## config.mk

```make
export PLATFORM = ihp-sg13g2
export DESIGN_NAME = scrap_controller_flat
export DESIGN_NICKNAME = d
export VERILOG_FILES = /design/src/rtl/scrap_controller_if.sv /design/src/rtl/scrap_controller.sv /design/src/flat_wrapper.sv
export SDC_FILE = /design/constraint.sdc
export NUM_CORES = 1
export LEC_CHECK = 0
export ABC_AREA = 0
export ABC_CLOCK_PERIOD_IN_PS = 1590
export BUFFER_PORTS_ARGS = -buffer_cell sg13g2_buf_1
export CAP_MARGIN = 0
export CORE_MARGIN = 35
export CORE_UTILIZATION = 50
export DETAILED_ROUTE_END_ITERATION = 8
export PLACE_DENSITY_LB_ADDON = 0.1
export SLEW_MARGIN = 15
export SYNTH_ARGS = -nofsm -noshare
export SYNTH_HDL_FRONTEND = slang
export SYNTH_SLANG_ARGS = --single-unit
```

## constraint.sdc

```tcl
create_clock -name clk -period 1.59 [get_ports clk]
set_clock_uncertainty 0.05 [all_clocks]
set_input_delay 0.3975 -clock clk [delete_from_list [all_inputs] [get_ports clk]]
set_output_delay 0.3975 -clock clk [all_outputs]
set_load 0.005 [all_outputs]
```

## src/rtl/scrap_controller_if.sv

```systemverilog
// Bus bundle between scrap_controller, program/data memory and the alu_and_reg datapath.
// The master side is the controller; the slave side is memory plus datapath.
interface scrap_controller_if;
  logic [15:0] memData;
  logic [15:0] busA;
  logic [4:0]  flags;
  logic [15:0] memAddr;
  logic        memWe;
  logic [7:0]  aluOp;
  logic [4:0]  RegEn;
  logic [4:0]  BufEnA;
  logic [4:0]  BufEnB;
  logic [15:0] imm;
  logic        immEn;
  logic        memReadEn;
  logic        aluResultEn;
  logic        cin;
  logic [15:0] pc;

  modport master (
    input  memData, busA, flags,
    output memAddr, memWe, aluOp, RegEn, BufEnA, BufEnB,
           imm, immEn, memReadEn, aluResultEn, cin, pc
  );

  modport slave (
    output memData, busA, flags,
    input  memAddr, memWe, aluOp, RegEn, BufEnA, BufEnB,
           imm, immEn, memReadEn, aluResultEn, cin, pc
  );
endinterface

```

## src/rtl/scrap_controller.sv

```systemverilog
// Fetch/decode/execute sequencer for the alu_and_reg datapath: holds PC, IR and PSR
// and decodes the current state and instruction into datapath and memory controls.
module scrap_controller (
  input  logic                clk,
  input  logic                reset,
  scrap_controller_if.master  bus
);
  typedef enum logic [1:0] {FETCH, DECODE, EXEC, LOADWB} state_t;

  localparam logic [4:0] NONE = 5'd16;

  state_t      state, state_nxt;
  logic [15:0] pc_q, pc_nxt;
  logic [15:0] ir;
  logic [4:0]  psr;
  logic        psr_ld;

  logic [3:0] op, rd, ext, rs;
  assign op  = ir[15:12];
  assign rd  = ir[11:8];
  assign ext = ir[7:4];
  assign rs  = ir[3:0];

  logic [15:0] mem_addr, imm_val;
  logic [7:0]  alu_op;
  logic [4:0]  reg_en, buf_a, buf_b;
  logic        mem_we, imm_en, mem_read_en, alu_res_en, carry_in;

  function automatic logic signed [15:0] sext8(input logic [7:0] v);
    return {{8{v[7]}}, v};
  endfunction

  // PSR bit order: [0] C, [1] L, [2] F, [3] Z, [4] N
  function automatic logic cond_taken(input logic [3:0] c, input logic [4:0] p);
    logic t;
    case (c)
      4'h0:    t = p[3];
      4'h1:    t = !p[3];
      4'h2:    t = p[0];
      4'h3:    t = !p[0];
      4'h4:    t = p[1];
      4'h5:    t = !p[1];
      4'h6:    t = p[4];
      4'h7:    t = !p[4];
      4'h8:    t = p[2];
      4'h9:    t = !p[2];
      4'hE:    t = 1'b1;
      default: t = 1'b0;
    endcase
    return t;
  endfunction

  always_ff @(posedge clk) begin
    if (reset) begin
      state <= FETCH;
      pc_q  <= '0;
      ir    <= '0;
      psr   <= '0;
    end else begin
      state <= state_nxt;
      pc_q  <= pc_nxt;
      if (state == DECODE) ir <= bus.memData;
      if (psr_ld) psr <= bus.flags;
    end
  end

  always_comb begin
    state_nxt   = state;
    pc_nxt      = pc_q;
    psr_ld      = 1'b0;
    mem_addr    = '0;
    mem_we      = 1'b0;
    alu_op      = '0;
    reg_en      = NONE;
    buf_a       = NONE;
    buf_b       = NONE;
    imm_val     = '0;
    imm_en      = 1'b0;
    mem_read_en = 1'b0;
    alu_res_en  = 1'b0;
    carry_in    = 1'b0;

    case (state)
      FETCH: begin
        mem_addr  = pc_q;
        state_nxt = DECODE;
      end
      DECODE: begin
        mem_addr  = pc_q;
        pc_nxt    = pc_q + 16'd1;
        state_nxt = EXEC;
      end
      EXEC: begin
        state_nxt = FETCH;
        case (op)
          4'h0: begin
            alu_op     = {4'h0, ext};
            buf_a      = {1'b0, rd};
            buf_b      = {1'b0, rs};
            alu_res_en = 1'b1;
            reg_en     = (ext == 4'hB) ? NONE : {1'b0, rd};
            carry_in   = (ext == 4'h7) && psr[0];
            psr_ld     = 1'b1;
          end
          // Immediate ALU ops write through the ALU result path like RR ops
          4'h1, 4'h2, 4'h3, 4'h5, 4'h7, 4'h9, 4'hB, 4'hD: begin
            alu_op     = {op, 4'h0};
            buf_a      = {1'b0, rd};
            imm_en     = 1'b1;
            imm_val    = $unsigned(sext8(ir[7:0]));
            alu_res_en = 1'b1;
            reg_en     = (op == 4'hB) ? NONE : {1'b0, rd};
            carry_in   = (op == 4'h7) && psr[0];
            psr_ld     = 1'b1;
          end
          4'h4: begin
            case (ext)
              4'h0: begin
                mem_addr  = bus.busA;
                buf_a     = {1'b0, rs};
                state_nxt = LOADWB;
              end
              4'h4: begin
                mem_addr = bus.busA;
                buf_a    = {1'b0, rs};
                buf_b    = {1'b0, rd};
                mem_we   = 1'b1;
              end
              // pc_q is already incremented here, so it is the link value
              4'h8: begin
                imm_val    = pc_q;
                imm_en     = 1'b1;
                alu_op     = 8'h0D;
                alu_res_en = 1'b1;
                reg_en     = {1'b0, rd};
                buf_a      = {1'b0, rs};
                pc_nxt     = bus.busA;
              end
              4'hC: begin
                buf_a = {1'b0, rs};
                if (cond_taken(rd, psr)) pc_nxt = bus.busA;
              end
              default: ;
            endcase
          end
          4'hC: begin
            if (cond_taken(rd, psr)) pc_nxt = pc_q + $unsigned(sext8(ir[7:0]));
          end
          default: ;
        endcase
      end
      LOADWB: begin
        mem_read_en = 1'b1;
        reg_en      = {1'b0, rd};
        state_nxt   = FETCH;
      end
      default: state_nxt = FETCH;
    endcase

    // Reset forces idle outputs so no write of any kind lands in a reset cycle
    if (reset) begin
      mem_addr    = '0;
      mem_we      = 1'b0;
      alu_op      = '0;
      reg_en      = NONE;
      buf_a       = NONE;
      buf_b       = NONE;
      imm_val     = '0;
      imm_en      = 1'b0;
      mem_read_en = 1'b0;
      alu_res_en  = 1'b0;
      carry_in    = 1'b0;
    end
  end

  assign bus.memAddr     = mem_addr;
  assign bus.memWe       = mem_we;
  assign bus.aluOp       = alu_op;
  assign bus.RegEn       = reg_en;
  assign bus.BufEnA      = buf_a;
  assign bus.BufEnB      = buf_b;
  assign bus.imm         = imm_val;
  assign bus.immEn       = imm_en;
  assign bus.memReadEn   = mem_read_en;
  assign bus.aluResultEn = alu_res_en;
  assign bus.cin         = carry_in;
  assign bus.pc          = reset ? 16'h0000 : pc_q;

  imm_excl_a: assert property (@(posedge clk) disable iff (reset) imm_en |-> (buf_b == NONE));
  src_excl_a: assert property (@(posedge clk) disable iff (reset) !(mem_read_en && alu_res_en));
endmodule
```

## src/flat_wrapper.sv

```systemverilog
// flat-port wrapper written by rule: the top's interface ports become plain ports
module scrap_controller_flat 
  (clk, reset, bus_memData, bus_busA, bus_flags, bus_memAddr, bus_memWe, bus_aluOp, bus_RegEn, bus_BufEnA, bus_BufEnB, bus_imm, bus_immEn, bus_memReadEn, bus_aluResultEn, bus_cin, bus_pc);
  scrap_controller_if bus_i ();
  input  logic clk;
  input  logic reset;
  input wire logic [$bits(bus_i.memData)-1:0] bus_memData;
  input wire logic [$bits(bus_i.busA)-1:0] bus_busA;
  input wire logic [$bits(bus_i.flags)-1:0] bus_flags;
  output wire logic [$bits(bus_i.memAddr)-1:0] bus_memAddr;
  output wire logic [$bits(bus_i.memWe)-1:0] bus_memWe;
  output wire logic [$bits(bus_i.aluOp)-1:0] bus_aluOp;
  output wire logic [$bits(bus_i.RegEn)-1:0] bus_RegEn;
  output wire logic [$bits(bus_i.BufEnA)-1:0] bus_BufEnA;
  output wire logic [$bits(bus_i.BufEnB)-1:0] bus_BufEnB;
  output wire logic [$bits(bus_i.imm)-1:0] bus_imm;
  output wire logic [$bits(bus_i.immEn)-1:0] bus_immEn;
  output wire logic [$bits(bus_i.memReadEn)-1:0] bus_memReadEn;
  output wire logic [$bits(bus_i.aluResultEn)-1:0] bus_aluResultEn;
  output wire logic [$bits(bus_i.cin)-1:0] bus_cin;
  output wire logic [$bits(bus_i.pc)-1:0] bus_pc;
  assign bus_i.memData = bus_memData;
  assign bus_i.busA = bus_busA;
  assign bus_i.flags = bus_flags;
  assign bus_memAddr = bus_i.memAddr;
  assign bus_memWe = bus_i.memWe;
  assign bus_aluOp = bus_i.aluOp;
  assign bus_RegEn = bus_i.RegEn;
  assign bus_BufEnA = bus_i.BufEnA;
  assign bus_BufEnB = bus_i.BufEnB;
  assign bus_imm = bus_i.imm;
  assign bus_immEn = bus_i.immEn;
  assign bus_memReadEn = bus_i.memReadEn;
  assign bus_aluResultEn = bus_i.aluResultEn;
  assign bus_cin = bus_i.cin;
  assign bus_pc = bus_i.pc;
  scrap_controller u_core (.clk(clk), .reset(reset), .bus(bus_i));
endmodule
```

# Yosys cells after proc, flatten, opt, wreduce, memory -nomap -nowiden
# Index checks and enable logic that the tools add are counted.
classes:
  add_sub_neg: 2
  n_eq_ne: 32
  reduce_logical: 18
  n_mux: 59
op_table:
  columns: ["cell", "n"]
  rows:
  - ["16-bit case mux with 2 select lines", 5]
  - ["16-bit 2-to-1 mux", 9]
  - ["5-bit 2-to-1 mux", 10]
  - ["4-bit == test, second input constant", 10]
  - ["4-bit by 3-bit == test with 1-bit output, second input constant", 9]
  - ["5-bit case mux with 2 select lines", 3]
  - ["8-bit case mux with 3 select lines", 1]
  - ["1-bit 2-to-1 mux", 20]
  - ["16-bit by 1-bit adder with 16-bit output, second input constant", 1]
  - ["16-bit adder", 1]
  - ["4-bit by 2-bit == test with 1-bit output, second input constant", 4]
  - ["8-bit 2-to-1 mux", 2]
  - ["5-bit case mux with 3 select lines", 1]
  - ["4-bit zero test", 3]
  - ["1-bit case mux with 11 select lines", 1]
  - ["9-bit OR reduction", 1]
  - ["4-bit by 1-bit == test with 1-bit output, second input constant", 2]
  - ["2-bit case mux with 4 select lines", 1]
  - ["8-bit OR reduction", 1]
  - ["3-bit by 2-bit != test with 1-bit output, second input constant", 2]
  - ["1-bit case mux with 2 select lines", 3]
  - ["1-bit zero test", 5]
  - ["5-bit AND reduction", 1]
  - ["2-bit == test, second input constant", 2]
  - ["10 further kinds", 13]
word_totals:
  reg_bits: 39
  output_inout_bits: 76
  wordCells: 115
  input_bits: 39

# Depth between registers and ports, before layout
# Gate-level depths: netlist of run 1.
logic_depth:
  depth_word: 9
  depth_mapped: 11
  mapped_depth_nobuf: 8

# Worst setup path after synthesis of run 1
# Ideal clock, no wire load.
synth_timing:
  path_kind: "register to output"
  start: "register u_core.ir[12]"
  end: "output bus_imm[15]"
  path_stages_with_launch: 11
  path_buffers: 4
  required_time_ps: 1142
  t_arrival_ps: 1244
  path_slack_ps: -101
  path_cell_list: "dfrbpq_1 > buf_4 > nor2_1 > nand2_1 > nor3_1 > and2_1 > buf_2 > and2_1 > buf_2 > buf_2 > a21o_1"
synth_between:
  elab_chain_cells: 5
  elab_cells_between_ends: 13
  classes_between: "eq/ne: 9; mux: 3; reduce/logical: 1"
synth_lines:
  columns: ["item", "line_no", "text"]
  rows:
  - ["start: declaration", "scrap_controller.sv:14", "logic [15:0] ir;"]
  - ["start signal: assignment", "scrap_controller.sv:62", "if (state == DECODE) ir <= bus.memData;"]
  - ["4-bit by 1-bit == test with 1-bit output, or another cell as far along", "scrap_controller.sv:95", "case (op)"]
  - ["8-bit OR reduction", "scrap_controller.sv:95", null]
  - ["16-bit case mux with 2 select lines (*)", "scrap_controller.sv:95", null]
  - ["16-bit 2-to-1 mux (*)", "scrap_controller.sv:83", "case (state)"]
  - ["16-bit 2-to-1 mux (*)", "scrap_controller.sv:161", "if (reset) begin"]
  - ["end: declaration", "flat_wrapper.sv:16", "output wire logic [$bits(bus_i.imm)-1:0] bus_imm;"]
# Mark *: on every way between the ends. The rest lies on a longest branch, timed or not.

# Worst setup path after layout of run 1
layout_timing:
  start: "register u_core.ir[14]"
  end: "output bus_imm[1]"
# The elaborated chain is that of the path after synthesis.

==> results of run 1 <==
==> cell usage after synthesis (2+ instances only) <==
cell type	count	share of area
nand2_1	74	0.076
a21oi_1	53	0.068
inv_1	48	0.037
nor2_1	48	0.049
a22oi_1	42	0.064
o21ai_1	40	0.051
dfrbpq_1	39	0.27
buf_1	38	0.039
buf_2	27	0.034
and2_1	25	0.032
a21o_1	20	0.036
nand3_1	18	0.023
nor2b_1	18	0.023
nor3_1	16	0.020
xnor2_1	15	0.031
nand2b_1	14	0.018
nand4_1	12	0.018
or2_1	12	0.015
and3_1	8	0.014
a221oi_1	7	0.014
mux2_1	4	0.010
or4_1	4	0.0082
buf_8	3	0.010
nor4_1	3	0.0046
xor2_1	3	0.0061
and4_1	2	0.0041
buf_4	2	0.0041
nand3b_1	2	0.0036
nor4_2	2	0.0061
==> cell type report <==
cell class,count,share of cell area
multi-input cells,444,0.459
flip-flops and latches,39,0.201
inverters,49,0.0283
repair buffers,278,0.268
clock buffers,9,0.0137
tie cells,39,0.0296
clock inverters,1,0.000569
==> worst min-delay path, cell delays in order, from the launching register on <==
cell and delay (ns):
dfrbpq_1 0.18, nand2b_1 0.04, a21oi_1 0.05
==> flip-flops by register name (all words and copies together), names as in the netlist <==
register,cells
u_core.psr,5
u_core.ir,16
u_core.state,2
u_core.pc_q,16
==> per-stage QoR <==
| stage | instance area (um^2) | hold WS, ns | power, mW | instances |
|---|---|---|---|---|
| 3_5_place_dp | 8720 | 0.247 | 1.86 | 824 |
| 3_3_place_gp | 8720 | 0.245 | 1.85 | 824 |
| 6_report | 9560 | 0.258 | 2.38 | 859 |
| 5_1_grt | 9560 | 0.272 | 2.47 | 859 |
| 2_1_floorplan | 7420 | 0.231 | 1.71 | 642 |
| 4_1_cts | 9330 | 0.260 | 2.35 | 848 |
==> metal layers <==
metal	routed length (um)	part of all wire
Metal5	0	0
Metal4	996	0.045
Metal3	9580	0.43
Metal2	11600	0.52
==> power by group through the flow <==
stage	combinational [mW]	sequential, mW	clock (mW)
finish	0.499	1.42	0.460
global route	0.544	1.42	0.508
CTS	0.463	1.41	0.475
detailed placement	0.431	1.43	0
global placement	0.422	1.43	0
floorplan	0.296	1.41	0
==> cell families (layout without fill, tap and decap cells) <==
group	Yosys count	in the layout	synth area share
compound gates	162	162	0.233
simple gates	260	260	0.319
buf+inv	120	337	0.131
xor+xnor	18	18	0.0368
mux	4	4	0.0102
other cells	1	39	0.00102
flops	39	39	0.269
==> worst max path at each step <==
stage / end / startpoint / slack [ns] / depth (start not counted)
detailed placement: bus_imm[1] / u_core.ir[14]$_SDFFE_PP0P_ / -0.08 / 10
global placement: bus_memAddr[6] / reset / -0.03 / 7
CTS: bus_imm[11] / u_core.ir[12]$_SDFFE_PP0P_ / -0.24 / 9
global route: bus_imm[1] / u_core.ir[14]$_SDFFE_PP0P_ / -0.34 / 11
finish: bus_imm[1] / u_core.ir[14]$_SDFFE_PP0P_ / -0.24 / 11
floorplan: bus_imm[10] / u_core.ir[14]$_SDFFE_PP0P_ / 0.0007 / 11
==> what timing repair did <==
action,CTS,global route
gates resized for setup,94,34
cloned,0,0
pin swaps,37,23
setup buffers,17,13
endpoints found under the setup margin,70,81
==> results.py, run 1 <==
metrics = {
    "grt": {
        "antenna_found_initial": 0,
        "grt_pass1_vias": 4855,
        "grtUsageTotal": 0.0798,
        "grt_pass1_wl_um": 33400,
        "grt_max_degree": 9,
        "grt-ovfl-total": 0,
        "metal4_usage": 0.000718,
        "gr-usage-metal2": 0.201,
        "grt.metal3_usage": 0.125,
        "top_usage_layer": "Metal2",
    },
    "clock_network": {
        "cts_buffers": 9,
        "clk_path_buf_depth": 2,
        "clock_latency_ns": 0.23,
        "cts_tree": "built",
        "h-tree-depth": 3,
        "cts_num_sinks": 39,
        "cts.clk_slew.worst_paths_ns": 0.05,
        "cts_root_buffer": "buf_4",
        "cts_hold_buf": 0,
    },
    "detailed_routing": {
        "avgRoutedWirePerCell_um": 25.8,
        "antenna_left": 0,
        "drc": 0,
        "wirelength_um": 22200,
        "routed_via_density": 5.81,
        "vias": 4992,
        "firstDrtPassIters": 7,
        "drtIter0Drc": 351,
    },
    "hold_path": {
        "hold_class": "flop to flop",
        "worstHoldStart": "u_core.psr[1]$_SDFFE_PP0P_",
        "hold_path_end": "u_core.psr[1]$_SDFFE_PP0P_",
        "hold_depth": 2,
    },
    "logic_synthesis": {
        "seq_area_frac_synth": 0.269,
        "synth.avg_cell_area_um2": 11.8,
        "syn-cell-area_um2": 7110,
        "ys_ff_latch": 39,
        "synth.distinct_cells": 34,
        "yosys_warnings": 1,
        "syn_inst": 604,
        "synthFlopType": "dfrbpq_1",
    },
    "sta": {
        "rsz0062_at_grt": "yes",
        "finalCritPeriodShare": 1.15,
        "setup_viol": 66,
        "fmax_mhz": 545,
        "setup_ws_ns": -0.244,
        "drv_slew": 0,
        "finalHoldViolations": 0,
        "drv_fanout": 0,
        "worst_slew_pin_slew_ns": 0.248,
        "relSlewSlack": 0.901,
        "fin_tns_setup_ns": -11.02,
        "post-route-min-period_ns": 1.83,
    },
    "finish": {
        "final_core_util": 0.708,
        "multi_input_area_um2": 4380,
        "mostFrequentLayoutCell": "buf_1",
        "antenna_cells": 0,
        "drive_above_1_share": 0.180,
        "final_cell_mix": "buf_1 (175), buf_2 (78), nand2_1 (70), inv_1 (48), a21oi_1 (48)",
        "fin_nets": 899,
        "nFillCells": 725,
        "register_area_um2": 1930,
        "area_delta_synth_final_pct": 34.4,
    },
    "worst_setup_path": {
        "cp-end-kind": "output port",
        "cp_cell_sequence": "nand2_2, nand2_2, a22oi_1, and2_1, nor2b_2, nor2b_2, buf_2, buf_8, a22oi_1, inv_1, buf_2",
        "worstPathMaxFanout": 8,
        "r2r_setup_slack_ns": -0.04,
        "max_stage_delay_ns": 0.20,
        "reg2reg_depth": 10,
        "startpoint_type": "flop",
        "path_buf_inv": 4,
        "reg2reg_from": "u_core.ir[1]$_SDFFE_PP0P_",
        "worstPathRequired_ns": 1.14,
        "path_class": "flop to output port",
        "slowest_stage": "dfrbpq_2",
        "arrival_ns": 1.39,
        "reg2reg_to": "u_core.pc_q[8]$_SDFFE_PP0P_",
        "cpLargestDelayFamily": "simple AND/OR/NAND/NOR gates",
    },
    "power": {
        "netSwitchingFraction": 0.237,
        "comb_power_share": 0.210,
        "p_switching_uw": 563,
        "leakagePower_nw": 295,
        "power_frac_clock": 0.193,
        "power_frac_seq": 0.597,
        "p_per_area_nw_per_um2": 249,
        "p_int_mw": 1.81,
        "vdd_drop_max_mv": 6.03,
    },
    "die": {
        "dieArea_um2": 35800,
        "die_x_um": 189,
        "start_util": 0.527,
        "die_h_um": 189,
        "io_pins": 115,
        "core_area_um2": 13500,
        "rows": 30,
        "well_tap_count": 0,
    },
    "placement": {
        "dp_hpwl_um": 18100,
        "preCtsSetupSlack_ns": -0.0839,
        "place_congestion": 0.531,
        "portBuffers": 114,
    },
    "status": {
        "violations": "setup timing",
        "status": "finished with violations",
    },
    "flow_run": {
        "cap_violations": 0,
    },
}
Note: power is estimated with default switching activity, not from simulation.
==> run 2, diff against run 1 <==
CORE_MARGIN = 24   (was 35)
SETUP_SLACK_MARGIN = 0.3   (was default)
==> run 2 against run 1 <==
  * The run still ends with setup timing unresolved
  * Largest cell class unchanged
  * Critical endpoint is now bus_BufEnB[3]
  * Clock power increased by 18%
  * Design area is 8.5% higher
  * Sequential cell count did not move
  * Setup slack worse by 0.0022 ns
  * Die area is 22% lower
  * Core utilization is 6.0 points higher
  * Sequential share of layout area decreased by 1.4 points
  * Global-route usage rose by 2.7 points
==> results.py, run 2 (synthesis results as in run 1) <==
metrics = {
    "power": {
        "leakagePower_nw": 273,
        "p_per_area_nw_per_um2": 248,
        "total_power_mw": 2.57,
        "vdd_drop_max_mv": 8.74,
    },
    "grt": {
        "metal4_usage": 0.0103,
        "grtUsageTotal": 0.107,
        "grt-ovfl-total": 0,
        "grt_max_degree": 9,
        "grt_pass1_wl_um": 34800,
        "antenna_found_initial": 0,
        "grt.metal3_usage": 0.154,
        "grt_pass1_vias": 5040,
        "gr-usage-metal2": 0.279,
        "top_usage_layer": "Metal2",
    },
    "clock_network": {
        "h-tree-depth": 3,
        "cts.clk_slew.worst_paths_ns": 0.06,
        "cts_num_sinks": 39,
        "cts_tree": "built",
        "cts_hold_buf": 0,
        "cts_root_buffer": "buf_4",
        "cts_buffers": 9,
        "clk_path_buf_depth": 2,
        "clock_latency_ns": 0.24,
    },
    "finish": {
        "final_cell_count_no_fill": 895,
        "nFillCells": 633,
        "antenna_cells": 0,
        "mostFrequentLayoutCell": "buf_1",
        "final_cell_mix": "buf_1 (164), buf_2 (111), nand2_1 (70), a22oi_1 (42)",
        "finish.instance_area_um2": 10400,
        "area_delta_synth_final_pct": 45.9,
        "drive_above_1_share": 0.267,
        "fin_nets": 929,
        "reg_top3": "u_core.ir: 16 flops, u_core.pc_q: 16 flops, u_core.psr: 5 flops",
    },
    "die": {
        "core_area_um2": 13500,
        "io_pins": 115,
        "die_x_um": 167,
        "start_util": 0.527,
        "die_h_um": 167,
        "well_tap_count": 0,
        "dieArea_um2": 28000,
        "rows": 30,
    },
    "placement": {
        "place_congestion": 0.535,
        "dp.cells": 813,
        "placed_cell_area_um2": 8700,
        "dp_hpwl_um": 16900,
        "portBuffers": 114,
    },
    "detailed_routing": {
        "wirelength_um": 23700,
        "metal2Wirelength_um": 11900,
        "antenna_left": 0,
        "routed_via_density": 6.02,
        "firstDrtPassIters": 4,
        "wl_metal4_um": 2170,
        "vias": 5389,
        "metal3_length_um": 9610,
        "drc": 0,
        "avgRoutedWirePerCell_um": 26.5,
        "drtIter0Drc": 497,
    },
    "worst_setup_path": {
        "r2r_setup_slack_ns": -0.07,
        "max_stage_delay_ns": 0.22,
        "cp-end-kind": "output port",
        "reg2reg_to": "u_core.pc_q[11]$_SDFFE_PP0P_",
        "reg2reg_depth": 12,
        "worstPathRequired_ns": 1.14,
        "crit_end": "bus_BufEnB[3]",
        "cpMostUsedCell": "buf_2",
        "cp_cell_sequence": "buf_8, nor2_2, nand2_2, nor3_2, and2_1, buf_2, and2_2, a22oi_1, inv_1, buf_2",
        "arrival_ns": 1.39,
        "startpoint_type": "flop",
        "setup.worst_path.start": "u_core.ir[12]$_SDFFE_PP0P_",
        "reg2reg_from": "u_core.ir[12]$_SDFFE_PP0P_",
        "slowest_stage": "dfrbpq_2",
        "worstPathMaxFanout": 5,
        "path_class": "flop to output port",
    },
    "sta": {
        "drv_fanout": 0,
        "post-route-min-period_ns": 1.84,
        "finalHoldViolations": 0,
        "drv_slew": 0,
        "relSlewSlack": 0.885,
        "setup_viol": 63,
        "rsz0062_at_grt": "yes",
        "finalCritPeriodShare": 1.15,
        "setup_ws_ns": -0.246,
        "worst_slew_pin_slew_ns": 0.287,
        "fmax_mhz": 545,
    },
    "status": {
        "status": "finished with violations",
        "violations": "setup timing",
    },
    "flow_run": {
        "cap_violations": 0,
    },
    "hold_path": {
        "hold_depth": 2,
        "hold_class": "flop to flop",
    },
}
-- run 2: report_power, final --
group / internal [mW] / switching (mW) / total [mW]
registers: 1.39 / 0.0364 / 1.42
clock network: 0.253 / 0.288 / 0.541
logic: 0.294 / 0.312 / 0.606
total: 1.94 / 0.636 / 2.57
-- run 2: how the worst min path moves through the flow --
stage	startpoint	end	slack (ns)
6_report	u_core.psr[3]$_SDFFE_PP0P_	u_core.psr[3]$_SDFFE_PP0P_	0.27
3_5_place_dp	u_core.psr[1]$_SDFFE_PP0P_	u_core.psr[1]$_SDFFE_PP0P_	0.25
5_1_grt	bus_memData[6]	u_core.ir[6]$_SDFFE_PP0P_	0.26
4_1_cts	u_core.psr[1]$_SDFFE_PP0P_	u_core.psr[1]$_SDFFE_PP0P_	0.26
2_1_floorplan	u_core.psr[1]$_SDFFE_PP0P_	u_core.psr[1]$_SDFFE_PP0P_	0.23
3_3_place_gp	u_core.psr[1]$_SDFFE_PP0P_	u_core.psr[1]$_SDFFE_PP0P_	0.25
-- run 2: per-stage QoR --
step           setup TNS [ns]   util  hold slack [ns]  setup WS (ns)
6_report               -12.25  0.768            0.269         -0.246
5_1_grt                -18.17  0.768            0.255         -0.348
4_1_cts                 -8.93  0.733            0.257         -0.195
3_5_place_dp           -0.319  0.644            0.248        -0.0378
3_3_place_gp          -0.0304  0.644            0.247       -0.00753
2_1_floorplan               0      -            0.231         0.0599
-- run 2: what timing repair did --
item	CTS	global route
pin swaps	44	28
setup buffers	39	27
gates resized for setup	157	74
endpoints found under the setup margin	94	101
-- run 2: area by class of cell --
type	instances	area (um^2)	area share
clock buffer	15	174	0.0168
sequential	39	1940	0.187
clock inverter	1	5.44	0.000525
timing repair buffer	308	3220	0.310
multi-input combinational	444	4470	0.430
inverter	49	287	0.0276
tie	39	283	0.0273
-- run 2: worst max-delay path: cells and delay by family, from the launching register on --
family	cells	cell delay, ns
simple gates	5	0.52
buf+inv	4	0.33
flops	1	0.22
compound gates	1	0.08
-- run 2: layer usage --
layer / vias to the layer above / part of all wire
Metal1: 2601 / -
Metal2: 2432 / 0.50
Metal3: 352 / 0.41
Metal4: 4 / 0.092
Metal5: - / 0.00021
==> run 3, diff against run 2 <==
ABC_CLOCK_PERIOD_IN_PS = 2300   (was 1590)
CELL_PAD_IN_SITES_DETAIL_PLACEMENT = 1   (was default)
CELL_PAD_IN_SITES_GLOBAL_PLACEMENT = 1   (was default)
CORE_UTILIZATION = 44   (was 50)
clock period = 2.3 ns   (was 1.59 ns; I/O delays follow)
==> run 3 against run 2 <==
  * The flow now finishes without violations
  * Sequential power down 30%
  * Non-clock buffer count decreased by 91
  * Total power fell by 36%
  * Worst hold slack got worse by 0.0015 ns
  * Die area up 9.6%
  * Design area fell by 14%
  * Setup slack gained 0.41 ns
  * Sequential share of layout area is 3.0 points higher
  * Count of clock-buffer cells in the layout shrank 6
==> results.py, run 3 (synthesis results as in run 1) <==
metrics = {
    "status": {
        "status": "finished, final reports clean",
    },
    "power": {
        "total_power_mw": 1.63,
        "power_frac_clock": 0.205,
        "comb_power_share": 0.189,
        "p_per_area_nw_per_um2": 184,
        "netSwitchingFraction": 0.252,
        "p_int_mw": 1.22,
        "power_frac_seq": 0.606,
        "p_switching_uw": 412,
        "vdd_drop_max_mv": 4.55,
        "leakagePower_nw": 357,
    },
    "detailed_routing": {
        "routed_via_density": 6.18,
        "antenna_left": 0,
        "drc": 0,
        "drtIter0Drc": 363,
        "firstDrtPassIters": 4,
        "vias": 4930,
        "avgRoutedWirePerCell_um": 30.4,
        "wirelength_um": 24300,
    },
    "finish": {
        "reg_top3": "u_core.ir: 16 flops, u_core.pc_q: 16 flops, u_core.psr: 5 flops",
        "area_delta_synth_final_pct": 24.9,
        "drive_above_1_share": 0.150,
        "mostFrequentLayoutCell": "buf_1",
        "fin_nets": 838,
        "antenna_cells": 0,
        "final_cell_mix": "buf_1 (141), nand2_1 (71), buf_2 (60), a21oi_1 (51), inv_1 (47)",
        "finish.instance_area_um2": 8880,
    },
    "worst_setup_path": {
        "slowest_stage": "dfrbpq_2",
        "worstPathMaxFanout": 3,
        "cpLargestDelayFamily": "buffers and inverters",
        "cp_cell_sequence": "nand2_2, nand2_2, a22oi_1, buf_1, buf_1, buf_1, buf_1, buf_1, buf_1, buf_1, buf_1, o21ai_1, buf_1",
        "path_buf_inv": 9,
        "arrival_ns": 1.52,
        "max_stage_delay_ns": 0.21,
        "path_class": "flop to output port",
        "startpoint_type": "flop",
        "cpMostUsedCell": "buf_1",
        "cp-end-kind": "output port",
        "worstPathRequired_ns": 1.67,
    },
    "clock_network": {
        "cts_buffers": 9,
        "cts_num_sinks": 39,
        "cts_root_buffer": "buf_4",
        "clk_path_buf_depth": 2,
        "h-tree-depth": 3,
        "cts.clk_slew.worst_paths_ns": 0.05,
        "cts_tree": "built",
        "clock_latency_ns": 0.23,
    },
    "die": {
        "core_area_um2": 15300,
        "io_pins": 115,
        "rows": 32,
        "well_tap_count": 0,
        "die_h_um": 175,
        "die_x_um": 175,
        "start_util": 0.464,
        "dieArea_um2": 30700,
    },
    "hold_path": {
        "hold_class": "flop to flop",
    },
    "sta": {
        "finalHoldViolations": 0,
        "fin_tns_setup_ns": 0,
        "worst_slew_pin_slew_ns": 0.526,
        "setup_ws_ns": 0.160,
        "post-route-min-period_ns": 2.14,
        "drv_fanout": 0,
        "finalCritPeriodShare": 0.931,
        "drv_slew": 0,
        "setup_viol": 0,
        "fmax_mhz": 467,
        "rsz0062_at_grt": "yes",
        "relSlewSlack": 0.790,
    },
    "grt": {
        "top_usage_layer": "Metal2",
        "grt_max_degree": 9,
        "grt_pass1_wl_um": 34500,
        "antenna_found_initial": 0,
        "grt_pass1_vias": 4803,
        "grt-ovfl-total": 0,
        "grtUsageTotal": 0.0983,
        "grt.metal3_usage": 0.154,
        "gr-usage-metal2": 0.245,
        "metal4_usage": 0.00404,
    },
    "placement": {
        "portBuffers": 114,
        "placed_cell_area_um2": 8080,
        "dp_hpwl_um": 17900,
        "preCtsSetupSlack_ns": 0.120,
        "place_congestion": 0.562,
    },
    "flow_run": {
        "cap_violations": 0,
    },
}
-- run 3: changes by cell type in the layout (fill, tap and decap cells not counted), moves of 9 or more --
cell,delta
nor2_1,+12
a21oi_2,-10
dfrbpq_1,+9
nor2_2,-12
a21oi_1,+10
dfrbpq_2,-9
buf_16,-10
buf_2,-51
buf_1,-23
-- run 3: path summary, 6_finish.rpt --
kind,startpoint,to,slack [ns],cells past startpoint
max,u_core.ir[13]$_SDFFE_PP0P_,bus_BufEnA[4],0.16,13
min,u_core.psr[1]$_SDFFE_PP0P_,u_core.psr[1]$_SDFFE_PP0P_,0.27,2
max reg2reg,u_core.ir[11]$_SDFFE_PP0P_,u_core.pc_q[4]$_SDFFE_PP0P_,0.43,11
min reg2reg,u_core.psr[1]$_SDFFE_PP0P_,u_core.psr[1]$_SDFFE_PP0P_,0.27,2
-- run 3: power by group through the flow --
stage | registers (mW) | clock network [mW] | logic (mW)
floorplan | 0.975 | 0 | 0.202
global placement | 0.998 | 0 | 0.255
detailed placement | 0.999 | 0 | 0.262
CTS | 0.987 | 0.344 | 0.279
global route | 0.994 | 0.373 | 0.339
finish | 0.991 | 0.334 | 0.309
-- run 3: stage by stage --
| step | utilization | hold WS [ns] | std cells |
|---|---|---|---|
| 3_3_place_gp | 0.527 | 0.248 | 753 |
| 6_report | 0.580 | 0.268 | 798 |
| 4_1_cts | 0.558 | 0.273 | 784 |
| 2_1_floorplan | - | 0.231 | 642 |
| 5_1_grt | 0.580 | 0.294 | 798 |
| 3_5_place_dp | 0.527 | 0.260 | 753 |
-- run 3: layout make-up --
type                    instances  area [um^2]
clock buffers                   9          131
clock inverters                 1         5.44
fillers                      1176         6440
inverters                      49          279
multi-input cells             444         4330
flip-flops and latches         39         1920
tie cells                      39          283
repair buffers                217         1930
-- run 3: metal layers --
metal   up-vias  wire length (um)
Metal1     2404                 -
Metal5        -                58
Metal4        6              1630
Metal3      212             10300
Metal2     2308             12300
-- run 3: worst reg2reg max path: cells and delay by family (launching register included) --
kind                   cells  stage delay (ns)
buffers and inverters      3             0.59
AND/OR/NAND/NOR            4             0.46
AO/OA/AOI/OAI              4             0.42
flip-flops                 1             0.24
-- run 3: what timing repair did --
item | CTS | global route
pin swaps | 4 | 16
hold endpoints to repair | 0 | 0
setup endpoints to repair | 65 | 66
setup buffers | 21 | 14
resized for setup | 41 | 76
hold buffers | 0 | 0
